<file path="src/rtl/mc_pkg.sv">
// Shared definitions for the multi-cycle control FSM: opcodes, ALU codes,
// state encodings, ALU B-operand selects and the control-vector type.
package mc_pkg;

  localparam logic [3:0] OP_RTYPE = 4'd0;
  localparam logic [3:0] OP_ADDI  = 4'd1;
  localparam logic [3:0] OP_ANDI  = 4'd2;
  localparam logic [3:0] OP_ORI   = 4'd3;
  localparam logic [3:0] OP_NORI  = 4'd4;
  localparam logic [3:0] OP_BEQ   = 4'd5;
  localparam logic [3:0] OP_BNE   = 4'd6;
  localparam logic [3:0] OP_SLTI  = 4'd7;
  localparam logic [3:0] OP_LW    = 4'd8;
  localparam logic [3:0] OP_SW    = 4'd9;

  localparam logic [2:0] ALU_ADD   = 3'b000;
  localparam logic [2:0] ALU_SUB   = 3'b001;
  localparam logic [2:0] ALU_AND   = 3'b010;
  localparam logic [2:0] ALU_OR    = 3'b011;
  localparam logic [2:0] ALU_NOR   = 3'b100;
  localparam logic [2:0] ALU_SLT   = 3'b101;
  localparam logic [2:0] ALU_FUNCT = 3'b111;

  localparam logic [1:0] ASB_REG     = 2'b00;
  localparam logic [1:0] ASB_FOUR    = 2'b01;
  localparam logic [1:0] ASB_IMM     = 2'b10;
  localparam logic [1:0] ASB_IMM_SH2 = 2'b11;

  typedef enum logic [3:0] {
    ST_IDLE     = 4'd0,
    ST_FETCH    = 4'd1,
    ST_DECODE   = 4'd2,
    ST_EXEC_R   = 4'd3,
    ST_EXEC_I   = 4'd4,
    ST_ALU_WB   = 4'd5,
    ST_MEM_ADDR = 4'd6,
    ST_MEM_RD   = 4'd7,
    ST_MEM_WB   = 4'd8,
    ST_MEM_WR   = 4'd9,
    ST_BRANCH   = 4'd10,
    ST_TRAP     = 4'd11
  } state_e;

  typedef struct packed {
    logic       pc_write;
    logic       pc_write_cond;
    logic       branch_ne;
    logic       pc_src;
    logic       ir_write;
    logic       i_or_d;
    logic       mem_read;
    logic       mem_write;
    logic       mem_to_reg;
    logic       reg_write;
    logic       reg_dest;
    logic       alu_src_a;
    logic [1:0] alu_src_b;
    logic [2:0] alu_op;
    logic       instr_done;
  } ctrl_t;

  function automatic logic [2:0] imm_alu_op(input logic [3:0] op);
    case (op)
      OP_ANDI: return ALU_AND;
      OP_ORI:  return ALU_OR;
      OP_NORI: return ALU_NOR;
      OP_SLTI: return ALU_SLT;
      default: return ALU_ADD;
    endcase
  endfunction

endpackage

</file>
<file path="src/rtl/mc_ctrl_decode.sv">
// Combinational state/op_q -> datapath control-vector decoder.
// Only pc_write/ir_write/instr_done look at mem_ready or the illegal-NOP flag.
module mc_ctrl_decode
  import mc_pkg::*;
(
  input  state_e      state_i,
  input  logic [3:0]  op_i,
  input  logic        mem_ready_i,
  input  logic        nop_done_i,
  output ctrl_t       ctrl_o
);

  always_comb begin
    ctrl_o = '0;
    case (state_i)
      ST_FETCH: begin
        ctrl_o.mem_read  = 1'b1;
        ctrl_o.alu_src_b = ASB_FOUR;
        ctrl_o.alu_op    = ALU_ADD;
        ctrl_o.pc_write  = mem_ready_i;
        ctrl_o.ir_write  = mem_ready_i;
      end
      ST_DECODE: begin
        ctrl_o.alu_src_b  = ASB_IMM_SH2;
        ctrl_o.alu_op     = ALU_ADD;
        ctrl_o.instr_done = nop_done_i;
      end
      ST_EXEC_R: begin
        ctrl_o.alu_src_a = 1'b1;
        ctrl_o.alu_src_b = ASB_REG;
        ctrl_o.alu_op    = ALU_FUNCT;
      end
      ST_EXEC_I: begin
        ctrl_o.alu_src_a = 1'b1;
        ctrl_o.alu_src_b = ASB_IMM;
        ctrl_o.alu_op    = imm_alu_op(op_i);
      end
      ST_ALU_WB: begin
        ctrl_o.reg_write  = 1'b1;
        ctrl_o.reg_dest   = (op_i == OP_RTYPE);
        ctrl_o.instr_done = 1'b1;
      end
      ST_MEM_ADDR: begin
        ctrl_o.alu_src_a = 1'b1;
        ctrl_o.alu_src_b = ASB_IMM;
        ctrl_o.alu_op    = ALU_ADD;
      end
      ST_MEM_RD: begin
        ctrl_o.mem_read = 1'b1;
        ctrl_o.i_or_d   = 1'b1;
      end
      ST_MEM_WB: begin
        ctrl_o.reg_write  = 1'b1;
        ctrl_o.mem_to_reg = 1'b1;
        ctrl_o.instr_done = 1'b1;
      end
      ST_MEM_WR: begin
        ctrl_o.mem_write  = 1'b1;
        ctrl_o.i_or_d     = 1'b1;
        ctrl_o.instr_done = mem_ready_i;
      end
      ST_BRANCH: begin
        ctrl_o.alu_src_a     = 1'b1;
        ctrl_o.alu_src_b     = ASB_REG;
        ctrl_o.alu_op        = ALU_SUB;
        ctrl_o.pc_write_cond = 1'b1;
        ctrl_o.pc_src        = 1'b1;
        ctrl_o.branch_ne     = (op_i == OP_BNE);
        ctrl_o.instr_done    = 1'b1;
      end
      default: ctrl_o = '0;
    endcase
  end

endmodule

</file>
<file path="src/rtl/mc_control_fsm.sv">
// Multi-cycle control FSM: state register, latched opcode and next-state logic.
// Define MC_CONTROL_ILLEGAL_TRAP_EN to send illegal opcodes to a sticky TRAP state.
module mc_control_fsm
  import mc_pkg::*;
#(
  parameter int OPCODE_W = 4,
  parameter int ALUOP_W  = 3
) (
  input  logic                clk,
  input  logic                rst_n,
  input  logic [OPCODE_W-1:0] opcode,
  input  logic                mem_ready,
  output logic                pc_write,
  output logic                pc_write_cond,
  output logic                branch_ne,
  output logic                pc_src,
  output logic                ir_write,
  output logic                i_or_d,
  output logic                mem_read,
  output logic                mem_write,
  output logic                mem_to_reg,
  output logic                reg_write,
  output logic                reg_dest,
  output logic                alu_src_a,
  output logic [1:0]          alu_src_b,
  output logic [ALUOP_W-1:0]  alu_op,
  output logic                instr_done,
  output logic [3:0]          state
`ifdef MC_CONTROL_ILLEGAL_TRAP_EN
  ,
  output logic                illegal_op
`endif
);

  state_e              state_q, state_d;
  logic [OPCODE_W-1:0] op_q, op_d;
  logic                opc_legal;
  logic                nop_done;
  state_e              illegal_next;
  ctrl_t               ctrl;

  // Any bit above bit 3 also pushes the value past the last legal code.
  assign opc_legal = (opcode < OPCODE_W'(10));

`ifdef MC_CONTROL_ILLEGAL_TRAP_EN
  assign illegal_next = ST_TRAP;
  assign nop_done     = 1'b0;
  assign illegal_op   = (state_q == ST_TRAP);
`else
  assign illegal_next = ST_FETCH;
  assign nop_done     = !opc_legal;
`endif

  always_ff @(posedge clk or negedge rst_n) begin
    if (!rst_n) begin
      state_q <= ST_IDLE;
      op_q    <= '0;
    end else begin
      state_q <= state_d;
      op_q    <= op_d;
    end
  end

  always_comb begin
    state_d = state_q;
    op_d    = op_q;
    case (state_q)
      ST_IDLE:  state_d = ST_FETCH;
      ST_FETCH: if (mem_ready) state_d = ST_DECODE;
      ST_DECODE: begin
        op_d = opcode;
        if (!opc_legal) begin
          state_d = illegal_next;
        end else begin
          case (opcode[3:0])
            OP_RTYPE:      state_d = ST_EXEC_R;
            OP_LW, OP_SW:  state_d = ST_MEM_ADDR;
            OP_BEQ, OP_BNE: state_d = ST_BRANCH;
            default:       state_d = ST_EXEC_I;
          endcase
        end
      end
      ST_EXEC_R, ST_EXEC_I:             state_d = ST_ALU_WB;
      ST_ALU_WB, ST_MEM_WB, ST_BRANCH:  state_d = ST_FETCH;
      ST_MEM_ADDR: state_d = (op_q[3:0] == OP_LW) ? ST_MEM_RD : ST_MEM_WR;
      ST_MEM_RD:   if (mem_ready) state_d = ST_MEM_WB;
      ST_MEM_WR:   if (mem_ready) state_d = ST_FETCH;
      ST_TRAP:     state_d = ST_TRAP;
      default:     state_d = ST_IDLE;
    endcase
  end

  mc_ctrl_decode u_decode (
    .state_i     (state_q),
    .op_i        (op_q[3:0]),
    .mem_ready_i (mem_ready),
    .nop_done_i  (nop_done),
    .ctrl_o      (ctrl)
  );

  assign pc_write      = ctrl.pc_write;
  assign pc_write_cond = ctrl.pc_write_cond;
  assign branch_ne     = ctrl.branch_ne;
  assign pc_src        = ctrl.pc_src;
  assign ir_write      = ctrl.ir_write;
  assign i_or_d        = ctrl.i_or_d;
  assign mem_read      = ctrl.mem_read;
  assign mem_write     = ctrl.mem_write;
  assign mem_to_reg    = ctrl.mem_to_reg;
  assign reg_write     = ctrl.reg_write;
  assign reg_dest      = ctrl.reg_dest;
  assign alu_src_a     = ctrl.alu_src_a;
  assign alu_src_b     = ctrl.alu_src_b;
  assign alu_op        = ALUOP_W'(ctrl.alu_op);
  assign instr_done    = ctrl.instr_done;
  assign state         = state_q;

endmodule

</file>
<file path="config.mk">
export PLATFORM = ihp-sg13g2
export DESIGN_NAME = mc_control_fsm
export DESIGN_NICKNAME = d
export VERILOG_FILES = /design/src/rtl/mc_pkg.sv /design/src/rtl/mc_ctrl_decode.sv /design/src/rtl/mc_control_fsm.sv
export SDC_FILE = /design/constraint.sdc
export NUM_CORES = 1
export LEC_CHECK = 0
export ABC_AREA = 0
export ABC_CLOCK_PERIOD_IN_PS = 1300
export BUFFER_PORTS_ARGS = -buffer_cell sg13g2_buf_2
export CAP_MARGIN = 20
export CORE_MARGIN = 24
export CORE_UTILIZATION = 35
export CTS_BUF_LIST = sg13g2_buf_16
export DETAILED_ROUTE_END_ITERATION = 7
export MAX_ROUTING_LAYER = Metal4
export PLACE_DENSITY = 0.62
export SYNTH_ARGS = -nofsm -noshare
export SYNTH_HDL_FRONTEND = slang
export SYNTH_SLANG_ARGS = --single-unit
export TNS_END_PERCENT = 30
</file>
<file path="constraint.sdc">
create_clock -name clk -period 1.3 [get_ports clk]
set_clock_uncertainty 0.2 [all_clocks]
set_input_delay 0.065 -clock clk [delete_from_list [all_inputs] [get_ports clk]]
set_output_delay 0.065 -clock clk [all_outputs]
set_load 0.05 [all_outputs]
</file>
Word-level counts from Yosys, hierarchy flattened. Index checks and enable logic that the tools add are counted.

Flip-flop bits (word level): 8. Input port bits: 7.

Order comparisons: 1. Equal/unequal tests: 24. Multiplexer cells: 19. Reductions and logical operators: 14.

Operator list (count): $eq 4x3->1 const B (9); $pmux 4 s8 (1); $pmux 5 s6 (1); $eq 4x4->1 const B (7); $mux 4 (5); $eq 4x2->1 const B (4); $logic_not 4->1 (3); $pmux 3 s4 (1); $pmux 4 s3 (1); $reduce_or 2->1 (6); $mux 1 (8); $reduce_or 4->1 (2); $ne 2x2->1 const B (3); $eq 4x1->1 const B (1); $lt 4x4->1 const B (1); $mux 3 (1); $pmux 1 s3 (1); $reduce_and 3->1 (1); $reduce_or 3->1 (1); $logic_not 1->1 (1).

Depth between registers and ports, before layout. Gate-level depths: netlist of the first run.

Depth in word-level cells: 5. Depth in mapped cells: 5. Gate-level depth less buffers: 4.

Cells and area by module. Synthesis of the first run repeated with hierarchy kept, for this count alone.

Cell total of the unflattened synthesis: 106. Area total of the unflattened synthesis: 1449.6 µm².

By module, submodules not included: mc_control_fsm (instances 1, cells an instance 58, area an instance 889.0 µm², sequential area each 391.9 µm²); mc_ctrl_decode (instances 1, cells an instance 48, area an instance 560.6 µm², sequential area each 0.0 µm²).

Worst setup path before layout of the first run. Ideal clock, no wire load.

Path kind: register to output. From: register state_q[1], in the netlist state[1]. To: output pc_write. Arrival: 1.275 ns. Path slack: -0.240 ns. Stages on the path, launching flop included: 6. Path buffers: 2. Path through: dfrbpq_1 > buf_4 > nor2_1 > nand2_1 > nor2_1 > buf_1.

Word-level cells in the longest chain between the ends: 2.

Ends and longest elaborated chain: start: declaration (line mc_control_fsm.sv:35) `state_e state_q, state_d;`; start signal: assignment (line mc_control_fsm.sv:59) `state_q <= state_d;`; $eq 4x1->1; $mux 1; end: declaration (line mc_control_fsm.sv:13) `output logic pc_write,`.

No other way between the ends.

Worst setup path in the final report of the first run.
From: register state_q[3], in the netlist state[3]. To: output reg_dest.

Word-level cells in the longest chain between the ends: 2.

Ends and longest elaborated chain: $eq 4x3->1 (line mc_ctrl_decode.sv:15) `case (state_i)`; $mux 1 (line mc_ctrl_decode.sv:15); end: declaration (line mc_control_fsm.sv:23) `output logic reg_dest,`.

No other way between the ends.

==> results of run 1 <==
## kinds of logic (layout without fill, tap and decap cells)
logic type	after synthesis	after routing
buffers and inverters	10	45
flip-flops	8	8
XOR/XNOR	3	3
AO/OA/AOI/OAI	22	22
multiplexers	4	4
AND/OR/NAND/NOR	54	54
## cells in the final DEF, fill, tap and decap left out, types with 5 or more instances in the layout
master    synthesis  layout
buf_2             1      27
a21oi_1           9       9
nor2_1            9       8
o21ai_1           7       7
or2_1             6       6
nand2b_1          5       5
nand2_1           7       5
buf_1             3       5
## area by class of cell
type / instances / area, um^2
clock buffers: 3 / 136
clock inverters: 1 / 5.44
fillers: 206 / 1700
inverters: 3 / 18.1
multi-input cells: 83 / 873
flip-flops and latches: 8 / 399
repair buffers: 38 / 376
## layer usage
layer | wire, um | share of wire [%] | vias up
Metal5 | 0 | 0 | -
Metal4 | 54 | 1.6 | 0
Metal3 | 1650 | 48 | 14
Metal2 | 1720 | 50 | 344
Metal1 | - | - | 426
## path summary, 6_finish.rpt
kind | from | to | slack [ps] | depth (start not counted)
worst max register to register | state[0] | state[3] | 190 | 5
max in group asynchronous | rst_n | state[3] | 870 | 1
worst min register to register | op_q[2] | op_q[2] | 160 | 1
worst min-delay path | rst_n | state[0] | 4 | 1
worst max-delay path | state[3] | reg_dest | 70 | 4
min in group clk | opcode[2] | state[2] | 20 | 4
## registers in the layout, indices dropped and copies added, names as in the netlist
signal and flops:
op_q 4, state 4
## through the flow
stage / hold WS [ps] / power [mW] / setup TNS [ps]
floorplan: -38.0 / 1.45 / -118
global placement: 90.1 / 1.70 / 0
detailed placement: 89.1 / 1.71 / 0
CTS: 5.25 / 2.15 / 0
global route: 8.82 / 2.30 / -6.47
finish: 4.23 / 2.16 / 0
## timing repair
action	CTS	global route
cloned	0	0
endpoints found under the setup margin	2	11
resized for setup	2	6
hold endpoints to repair	4	0
pin swaps	0	1
hold buffers	4	0
## power by group through the flow
stage / sequential (mW) / combinational [mW] / clock, mW
final: 0.611 / 1.13 / 0.421
after global routing: 0.631 / 1.23 / 0.438
after CTS: 0.609 / 1.12 / 0.423
after detailed placement: 0.608 / 1.11 / 0
after global placement: 0.605 / 1.10 / 0
after floorplan: 0.628 / 0.823 / 0
==> impl_metrics.py, run 1 <==
metrics = {
    "run_status": {
        "outcome": "finished clean",
    },
    "sta": {
        "drv_fanout": 0,
        "tightest_slew_ps": 161,
        "hold_violations": 0,
        "fmax_mhz": 810,
        "period_share_pct": 95.0,
        "report.final.slew_viol_count": 0,
        "setup_viol": 0,
        "worst_slack_ps": 65.1,
        "slew_headroom_pct": 93.6,
        "fin_crit_ps": 1230,
        "rsz0062_at_grt": "yes",
    },
    "yosys": {
        "synth_top_cell_by_area": "dfrbpq_1",
        "synth_common_cells": "a21oi_1 (9), nor2_1 (9), dfrbpq_1 (8), nand2_1 (7), o21ai_1 (7)",
        "muxShareOfSynthArea_pct": 5.36,
        "synth_comb_area_leader": "simple AND/OR/NAND/NOR gates",
        "synth_compound_area_share_pct": 16.3,
        "synth_seq_cells": 8,
        "ys_seq_area_share_pct": 28.9,
        "synth.area.top_cells": "dfrbpq_1 (29%), a21oi_1 (6.0%), mux2_1 (5.4%)",
        "yosysTopAreaCellShare_pct": 28.9,
        "synth_simple_gate_area_share_pct": 38.0,
        "synth_cell_types": 32,
        "synth_fp_nets": 108,
        "synth_ff_type": "dfrbpq_1",
        "ys.warnings.count": 1,
        "syn_avg_cell_area_um2": 13.4,
        "synth-xor-area-share_pct": 3.21,
        "synthCells": 101,
        "syn_area_um2": 1360,
    },
    "setup_path": {
        "worstSetupEndpointType": "output pin",
        "worstPathRequired_ps": 1030,
        "crit_path_start_kind": "flop",
        "crit_slowest_cell": "dfrbpq_2",
        "path_cells": "nand2b_2 -> nand3b_1 -> nor4_2 -> buf_2",
        "cp.arrival_ps": 970,
        "cpLargestDelayFamily": "simple AND/OR/NAND/NOR gates",
        "crit_buf_inv": 1,
        "crit_type": "reg -> out",
        "max_stage_delay_ps": 210,
        "cp_max_fo": 6,
    },
    "drt": {
        "drtAntennaViolNets": 0,
        "first_iter_violations": 65,
        "viasPerCell": 5.76,
        "routed_wl_mm": 3.43,
        "drcViolationCount": 0,
        "wire_per_inst_um": 25.2,
        "vias": 784,
        "drtPass1Iterations": 4,
    },
    "pwr": {
        "p_sw_mw": 0.943,
        "p_seq_share_pct": 28.3,
        "clock_power_share_pct": 19.5,
        "p_sw_share_pct": 43.6,
        "ir_worst_vdd_mv": 4.76,
        "power.internal_mw": 1.22,
        "p_comb_share_pct": 52.2,
        "p_leak_nw": 120,
        "powerDensity_nw_per_um2": 1200,
    },
    "finish": {
        "drive_above_1_share_pct": 36.0,
        "antenna_cells": 0,
        "finalInstanceArea_um2": 1810,
        "areaGrowthSynthToFinish_pct": 33.3,
        "fin_nets": 144,
        "finish.utilization_pct": 51.5,
        "instances_no_fill": 136,
    },
    "place": {
        "portBuffers": 28,
        "placed_cell_area_um2": 1570,
        "preCtsSetupSlack_ps": 127,
        "gp_congestion": 0.640,
        "place_inst": 128,
        "dp_hpwl_mm": 2.81,
    },
    "global_route": {
        "track_usage_pct": 5.45,
        "overflow": 0,
        "metal4_usage_pct": 0,
        "metal3_usage_pct": 6.42,
        "grt_antenna_before_repair": 0,
        "grt_first_pass_wirelength_mm": 5.52,
        "first_global_vias": 874,
        "grt.busiest_layer": "Metal2",
        "grt_use_metal2_pct": 9.63,
        "grt_max_degree": 9,
    },
    "clocking": {
        "clkLatencyLatePin_ps": 120,
        "clock-sinks": 8,
        "clk_root_buffer_cell": "buf_16",
        "cts_buffers": 3,
        "cts_setup_buffers": 0,
        "cts_tree": "built",
        "h-tree-depth": 1,
        "clkTransAtPathRegs_ps": 20,
        "clock_path_buffers": 2,
    },
    "floorplan": {
        "start_util_pct": 38.6,
        "fp.dieH_um": 110,
        "pin_count": 29,
        "nWellTaps": 0,
        "die_area_um2": 12200,
        "rows": 15,
        "die_w_um": 110,
        "coreArea_um2": 3510,
    },
    "flow_run": {
        "drv_cap": 0,
    },
    "min_path": {
        "hold_class": "in -> async",
    },
}
Power figures use the tool's default switching activity.
==> run 2, diff against run 1 <==
--- a/config.mk
+++ b/config.mk
@@ -5,16 +5,16 @@
 export SDC_FILE = /design/constraint.sdc
 export NUM_CORES = 1
 export LEC_CHECK = 0
-export ABC_AREA = 0
+export ABC_AREA = 1
 export ABC_CLOCK_PERIOD_IN_PS = 1300
 export BUFFER_PORTS_ARGS = -buffer_cell sg13g2_buf_2
 export CAP_MARGIN = 20
-export CORE_MARGIN = 24
-export CORE_UTILIZATION = 35
+export CORE_AREA = 24 24 87 90
 export CTS_BUF_LIST = sg13g2_buf_16
 export DETAILED_ROUTE_END_ITERATION = 7
+export DIE_AREA = 0 0 111 114
 export MAX_ROUTING_LAYER = Metal4
-export PLACE_DENSITY = 0.62
+export PLACE_DENSITY = 0.59
 export SYNTH_ARGS = -nofsm -noshare
 export SYNTH_HDL_FRONTEND = slang
 export SYNTH_SLANG_ARGS = --single-unit
==> impl_metrics.py, run 2 <==
metrics = {
    "run_status": {
        "outcome": "finished clean",
    },
    "sta": {
        "report.final.slew_viol_count": 0,
        "drv_fanout": 0,
        "fin_crit_ps": 1240,
        "period_share_pct": 95.8,
        "setup_viol": 0,
        "worst_slack_ps": 55.2,
        "hold_violations": 0,
        "fmax_mhz": 803,
        "rsz0062_at_grt": "yes",
        "slew_headroom_pct": 93.7,
        "tightest_slew_ps": 158,
    },
    "yosys": {
        "ys_seq_area_share_pct": 31.2,
        "yosysTopAreaCellShare_pct": 31.2,
        "synth_seq_cells": 8,
        "synth.most_common_cell": "nand2_1",
        "syn_area_um2": 1260,
        "synth_ff_type": "dfrbpq_1",
        "synth_cell_types": 22,
        "synthCells": 111,
        "synth_fp_nets": 118,
        "synth.area.top_cells": "dfrbpq_1 (31%), nand2_1 (12%), nor2_1 (10%)",
        "synth_common_cells": "nand2_1 (21), nor2_1 (18), inv_1 (13), nand3_1 (12), o21ai_1 (10)",
        "syn_avg_cell_area_um2": 11.3,
        "ys.warnings.count": 1,
        "synth_top_cell_by_area": "dfrbpq_1",
    },
    "pwr": {
        "power.internal_mw": 1.22,
        "p_leak_nw": 135,
        "p_seq_share_pct": 26.7,
        "p_sw_share_pct": 46.1,
        "ir_worst_vdd_mv": 5.68,
        "powerDensity_nw_per_um2": 1240,
        "p_comb_share_pct": 54.4,
        "clock_power_share_pct": 18.9,
        "p_sw_mw": 1.04,
    },
    "drt": {
        "first_iter_violations": 41,
        "viasPerCell": 5.43,
        "wire_per_inst_um": 22.1,
        "vias": 825,
        "wl_metal2_mm": 1.80,
        "metal3_length_mm": 1.51,
        "drcViolationCount": 0,
        "drtAntennaViolNets": 0,
        "routed_wl_mm": 3.36,
        "dr_wl_metal4_um": 47,
        "drtPass1Iterations": 4,
    },
    "finish": {
        "drive_above_1_share_pct": 38.2,
        "nFillCells": 247,
        "layout_common_cells": "buf_2 (26), nand2_1 (18), inv_1 (14), nor2_1 (14), nand3_1 (12)",
        "antenna_cells": 0,
        "multiInputGateArea_um2": 778,
        "layout_commonest_cell": "buf_2",
        "finish.utilization_pct": 47.9,
        "fin_nets": 160,
        "areaGrowthSynthToFinish_pct": 44.9,
        "regArea_um2": 399,
    },
    "floorplan": {
        "coreArea_um2": 3800,
        "rows": 16,
        "nWellTaps": 0,
        "pin_count": 29,
        "start_util_pct": 33.0,
        "die_area_um2": 12700,
        "fp.dieH_um": 114,
        "die_w_um": 111,
    },
    "global_route": {
        "grt_use_metal2_pct": 10.3,
        "first_global_vias": 821,
        "track_usage_pct": 5.38,
        "metal4_usage_pct": 0,
        "overflow": 0,
        "grt_first_pass_wirelength_mm": 5.15,
        "metal3_usage_pct": 5.71,
        "grt_antenna_before_repair": 0,
        "grt.busiest_layer": "Metal2",
        "grt_max_degree": 9,
    },
    "clocking": {
        "cts_tree": "built",
        "clkTransAtPathRegs_ps": 20,
        "cts_buffers": 3,
        "clock-sinks": 8,
        "h-tree-depth": 1,
        "clkLatencyLatePin_ps": 120,
        "clock_path_buffers": 2,
        "clk_root_buffer_cell": "buf_16",
    },
    "setup_path": {
        "worstSetupEndpointType": "output pin",
        "crit_type": "reg -> out",
        "cp.arrival_ps": 980,
        "worstPathRequired_ps": 1030,
        "cp_max_fo": 6,
        "crit_path_start_kind": "flop",
    },
    "place": {
        "dp_hpwl_mm": 2.74,
        "portBuffers": 28,
        "gp_congestion": 0.657,
        "preCtsSetupSlack_ps": 92.2,
    },
    "min_path": {
        "hold_class": "in -> async",
    },
    "flow_run": {
        "drv_cap": 0,
    },
}
## run 2: changes by cell type after synthesis, sizes merged, moves of 5 or more
cell   delta
inv      +14
buf       -5
or2       -6
a21oi     -7
nand2    +17
nand3     +9
nor2     +10
## run 2: power by group through the flow
stage | clock (mW) | combinational [mW] | sequential [mW]
final | 0.428 | 1.23 | 0.603
after detailed placement | 0 | 1.20 | 0.605
after CTS | 0.432 | 1.22 | 0.604
after floorplan | 0 | 0.805 | 0.669
after global routing | 0.447 | 1.34 | 0.617
after global placement | 0 | 1.20 | 0.600
## run 2: cell families (layout without fill, tap and decap cells)
logic type      Yosys count  in the layout  share of synthesized area [%]
simple gates             69             69                           46.4
mux                       1              1                           1.59
compound gates           13             13                           9.68
buf+inv                  19             60                           9.97
flops                     8              8                           31.2
xor+xnor                  1              1                           1.16
## run 2: per-stage QoR
step	power [mW]	cells	area [um^2]	TNS, ps	hold WS, ps
2_1_floorplan	1.47	111	1290	-385	-38.0
3_3_place_gp	1.80	139	1550	0	69.0
3_5_place_dp	1.81	139	1550	0	68.9
4_1_cts	2.25	147	1760	0	13.6
5_1_grt	2.40	152	1820	-77.5	21.5
6_report	2.26	152	1820	0	10.6
## run 2: layout make-up
class                           count  share of cell area (%)
Inverter                           17                    6.08
Clock inverter                      1                   0.299
Clock buffer                        3                    7.48
Multi-Input combinational cell     84                    42.8
Sequential cell                     8                    21.9
Timing Repair Buffer               39                    21.4
## run 2: worst paths after layout
kind                           start        end  slack (ps)  cells past startpoint
min in group clk           mem_ready   state[2]          70                      4
setup reg to reg            state[1]   state[3]         140                      7
setup / recovery            state[1]  branch_ne          60                      6
max in group asynchronous      rst_n    op_q[3]         870                      1
hold reg to reg              op_q[2]    op_q[2]         110                      2
hold / removal                 rst_n   state[0]          10                      1
## run 2: repair_timing
item,4_1_cts,5_1_grt
endpoints found under the setup margin,3,9
hold buffers,4,0
cloned,0,0
pin swaps,0,1
endpoints found under the hold margin,4,0
resized for setup,1,5
setup buffers,0,5
## run 2: routing by layer
| layer | part of all wire, % | vias up |
|---|---|---|
| Metal3 | 45 | 12 |
| Metal5 | 0 | - |
| Metal1 | - | 441 |
| Metal4 | 1.4 | 0 |
| Metal2 | 53 | 372 |
## run 2: worst max-delay path: stages (launching register included)
cell and delay, ps:
dfrbpq_2 230, inv_4 40, nor2_2 110, nor2b_2 140, inv_1 80, nor4_2 140, buf_8 130
==> run 3, diff against run 2 <==
--- a/config.mk
+++ b/config.mk
@@ -13,9 +13,11 @@
 export CTS_BUF_LIST = sg13g2_buf_16
 export DETAILED_ROUTE_END_ITERATION = 7
 export DIE_AREA = 0 0 111 114
+export GPL_TIMING_DRIVEN = 0
 export MAX_ROUTING_LAYER = Metal4
-export PLACE_DENSITY = 0.59
+export PLACE_DENSITY = 0.67
 export SYNTH_ARGS = -nofsm -noshare
 export SYNTH_HDL_FRONTEND = slang
+export SYNTH_HIERARCHICAL = 1
 export SYNTH_SLANG_ARGS = --single-unit
 export TNS_END_PERCENT = 30
==> impl_metrics.py, run 3 <==
metrics = {
    "finish": {
        "areaGrowthSynthToFinish_pct": 35.4,
        "finish.utilization_pct": 55.1,
        "antenna_cells": 0,
        "nFillCells": 235,
        "instances_no_fill": 185,
        "layout_common_cells": "nand2_1 (37), buf_2 (30), nor2_2 (17)",
        "layout_commonest_cell": "nand2_1",
        "drive_above_1_share_pct": 40.0,
        "fin_nets": 194,
    },
    "floorplan": {
        "pin_count": 29,
        "die_area_um2": 12700,
        "die_w_um": 111,
        "start_util_pct": 40.7,
        "nWellTaps": 0,
        "fp.dieH_um": 114,
        "coreArea_um2": 3800,
        "rows": 16,
    },
    "clocking": {
        "clock_path_buffers": 2,
        "clkTransAtPathRegs_ps": 20,
        "cts_buffers": 3,
        "clock-sinks": 8,
        "clk_root_buffer_cell": "buf_16",
        "cts_setup_buffers": 0,
        "h-tree-depth": 1,
        "cts_tree": "built",
        "clkLatencyLatePin_ps": 120,
    },
    "sta": {
        "tightest_slew_ps": 125,
        "hold_violations": 0,
        "slew_headroom_pct": 95.0,
        "period_share_pct": 93.7,
        "report.final.slew_viol_count": 0,
        "setup_viol": 0,
        "rsz0062_at_grt": "no",
        "drv_fanout": 0,
        "fin_crit_ps": 1220,
        "fmax_mhz": 821,
    },
    "setup_path": {
        "crit_slowest_cell": "dfrbpq_1",
        "cp.arrival_ps": 950,
        "path_cells": "buf_2 -> inv_1 -> nor2_2 -> nand2_2 -> nor4_2 -> buf_4",
        "worstPathRequired_ps": 1030,
        "max_stage_delay_ps": 180,
        "crit_buf_inv": 3,
        "cp_max_fo": 8,
        "cpLargestDelayFamily": "buffers and inverters",
        "crit_type": "reg -> out",
        "reg2reg_from": "state[3]",
        "worstSetupEndpointType": "output pin",
        "critPathLaunch": "state[2]",
        "crit_path_start_kind": "flop",
    },
    "yosys": {
        "synthCells": 144,
        "ys_seq_area_share_pct": 25.3,
        "synth_top_cell_by_area": "dfrbpq_1",
        "synth_ff_type": "dfrbpq_1",
        "synth_seq_cells": 8,
        "synth.area.top_cells": "dfrbpq_1 (25%), nand2_1 (17%), nor2_2 (9.1%)",
        "syn_avg_cell_area_um2": 10.7,
        "synth_cell_types": 21,
        "synth.most_common_cell": "nand2_1",
        "syn_area_um2": 1550,
        "ys.warnings.count": 4,
        "synth_fp_nets": 151,
        "yosysTopAreaCellShare_pct": 25.3,
        "synth_common_cells": "nand2_1 (37), nor2_1 (18), inv_1 (16), nor2_2 (13)",
    },
    "pwr": {
        "p_sw_mw": 1.15,
        "clock_power_share_pct": 16.8,
        "p_leak_nw": 119,
        "ir_worst_vdd_mv": 9.49,
        "power.internal_mw": 1.31,
        "powerDensity_nw_per_um2": 1180,
        "p_comb_share_pct": 60.1,
        "p_seq_share_pct": 23.0,
        "p_sw_share_pct": 46.9,
        "finalPower_mw": 2.46,
    },
    "min_path": {
        "hold_class": "in -> reg",
        "min-delay-start": "mem_ready",
    },
    "drt": {
        "metal3_length_mm": 1.57,
        "dr_wl_metal4_um": 26,
        "vias": 942,
        "drtAntennaViolNets": 0,
        "viasPerCell": 5.09,
        "wire_per_inst_um": 19.2,
        "routed_wl_mm": 3.56,
        "wl_metal2_mm": 1.96,
        "drtPass1Iterations": 4,
        "drcViolationCount": 0,
        "first_iter_violations": 72,
    },
    "place": {
        "gp_congestion": 0.663,
        "place_inst": 177,
        "dp_hpwl_mm": 2.92,
        "portBuffers": 28,
    },
    "run_status": {
        "outcome": "finished clean",
    },
    "global_route": {
        "grt_max_degree": 9,
        "track_usage_pct": 5.64,
        "grt.busiest_layer": "Metal2",
        "grt_use_metal2_pct": 10.3,
        "metal3_usage_pct": 6.39,
        "overflow": 0,
        "grt_first_pass_wirelength_mm": 5.92,
        "grt_antenna_before_repair": 0,
        "metal4_usage_pct": 0,
        "first_global_vias": 1024,
    },
    "flow_run": {
        "drv_cap": 0,
    },
}
[run 3: changes by cell type after synthesis, moves of 4 or more]
cell	previous run	this run
nand2_1	21	37
nand3_1	12	5
nor2_2	3	13
inv_2	1	5
[run 3: metrics by stage]
stage	TNS [ps]	hold WS [ps]	setup WS [ps]	cell area, um^2
after global placement	0	67.0	156	1810
after floorplan	-198	-38.0	-115	1550
after CTS	0	12.4	1.77	2070
after detailed placement	-76.5	71.2	-46.6	1850
final	0	12.5	82.0	2100
after global routing	0	26.2	1.23	2100
[run 3: final cells by class]
| class | instances | area (um^2) | area share (%) |
|---|---|---|---|
| Inverter | 23 | 145 | 6.93 |
| Timing Repair Buffer | 38 | 397 | 19.0 |
| Buffer | 3 | 29.0 | 1.39 |
| Clock buffer | 3 | 136 | 6.49 |
| Multi-Input combinational cell | 110 | 996 | 47.5 |
| Sequential cell | 8 | 392 | 18.7 |
[run 3: tightest hold or removal path, stage by stage]
cell and delay [ps]:
buf_2 60, nand2b_2 100, nand2_1 60
[run 3: final timing paths]
check | end | slack (ps) | cells after the start
max | reg_dest | 80 | 6
max in group asynchronous | state[3] | 490 | 2
min | state[0] | 10 | 3
max reg2reg | state[1] | 100 | 8
min in group asynchronous | op_q[0] | 390 | 2
min reg2reg | op_q[1] | 120 | 2
[run 3: per-layer routing]
metal   vias up  share of wire [%]
Metal1      524                  -
Metal3        8                 44
Metal5        -                  0
Metal4        0               0.73
Metal2      410                 55
[run 3: logic make-up (layout without fill, tap and decap cells)]
| kind of cell | count (synthesis) | in the layout | synth area share (%) |
|---|---|---|---|
| and+or+nand+nor | 97 | 97 | 55.6 |
| buffers and inverters | 26 | 67 | 11.3 |
| DFF | 8 | 8 | 25.3 |
| AOI/OAI and AO/OA | 13 | 13 | 7.85 |
[run 3: what timing repair did]
item,CTS,global route
gates resized for setup,3,7
hold endpoints to repair,12,0
endpoints found under the setup margin,8,11
hold buffers,5,0
[run 3: power groups by stage]
stage / combinational (mW) / sequential, mW / clock (mW)
after floorplan: 0.942 / 0.703 / 0
after global placement: 1.31 / 0.655 / 0
after detailed placement: 1.45 / 0.567 / 0
after CTS: 1.47 / 0.568 / 0.415
after global routing: 1.62 / 0.580 / 0.427
final: 1.48 / 0.568 / 0.414
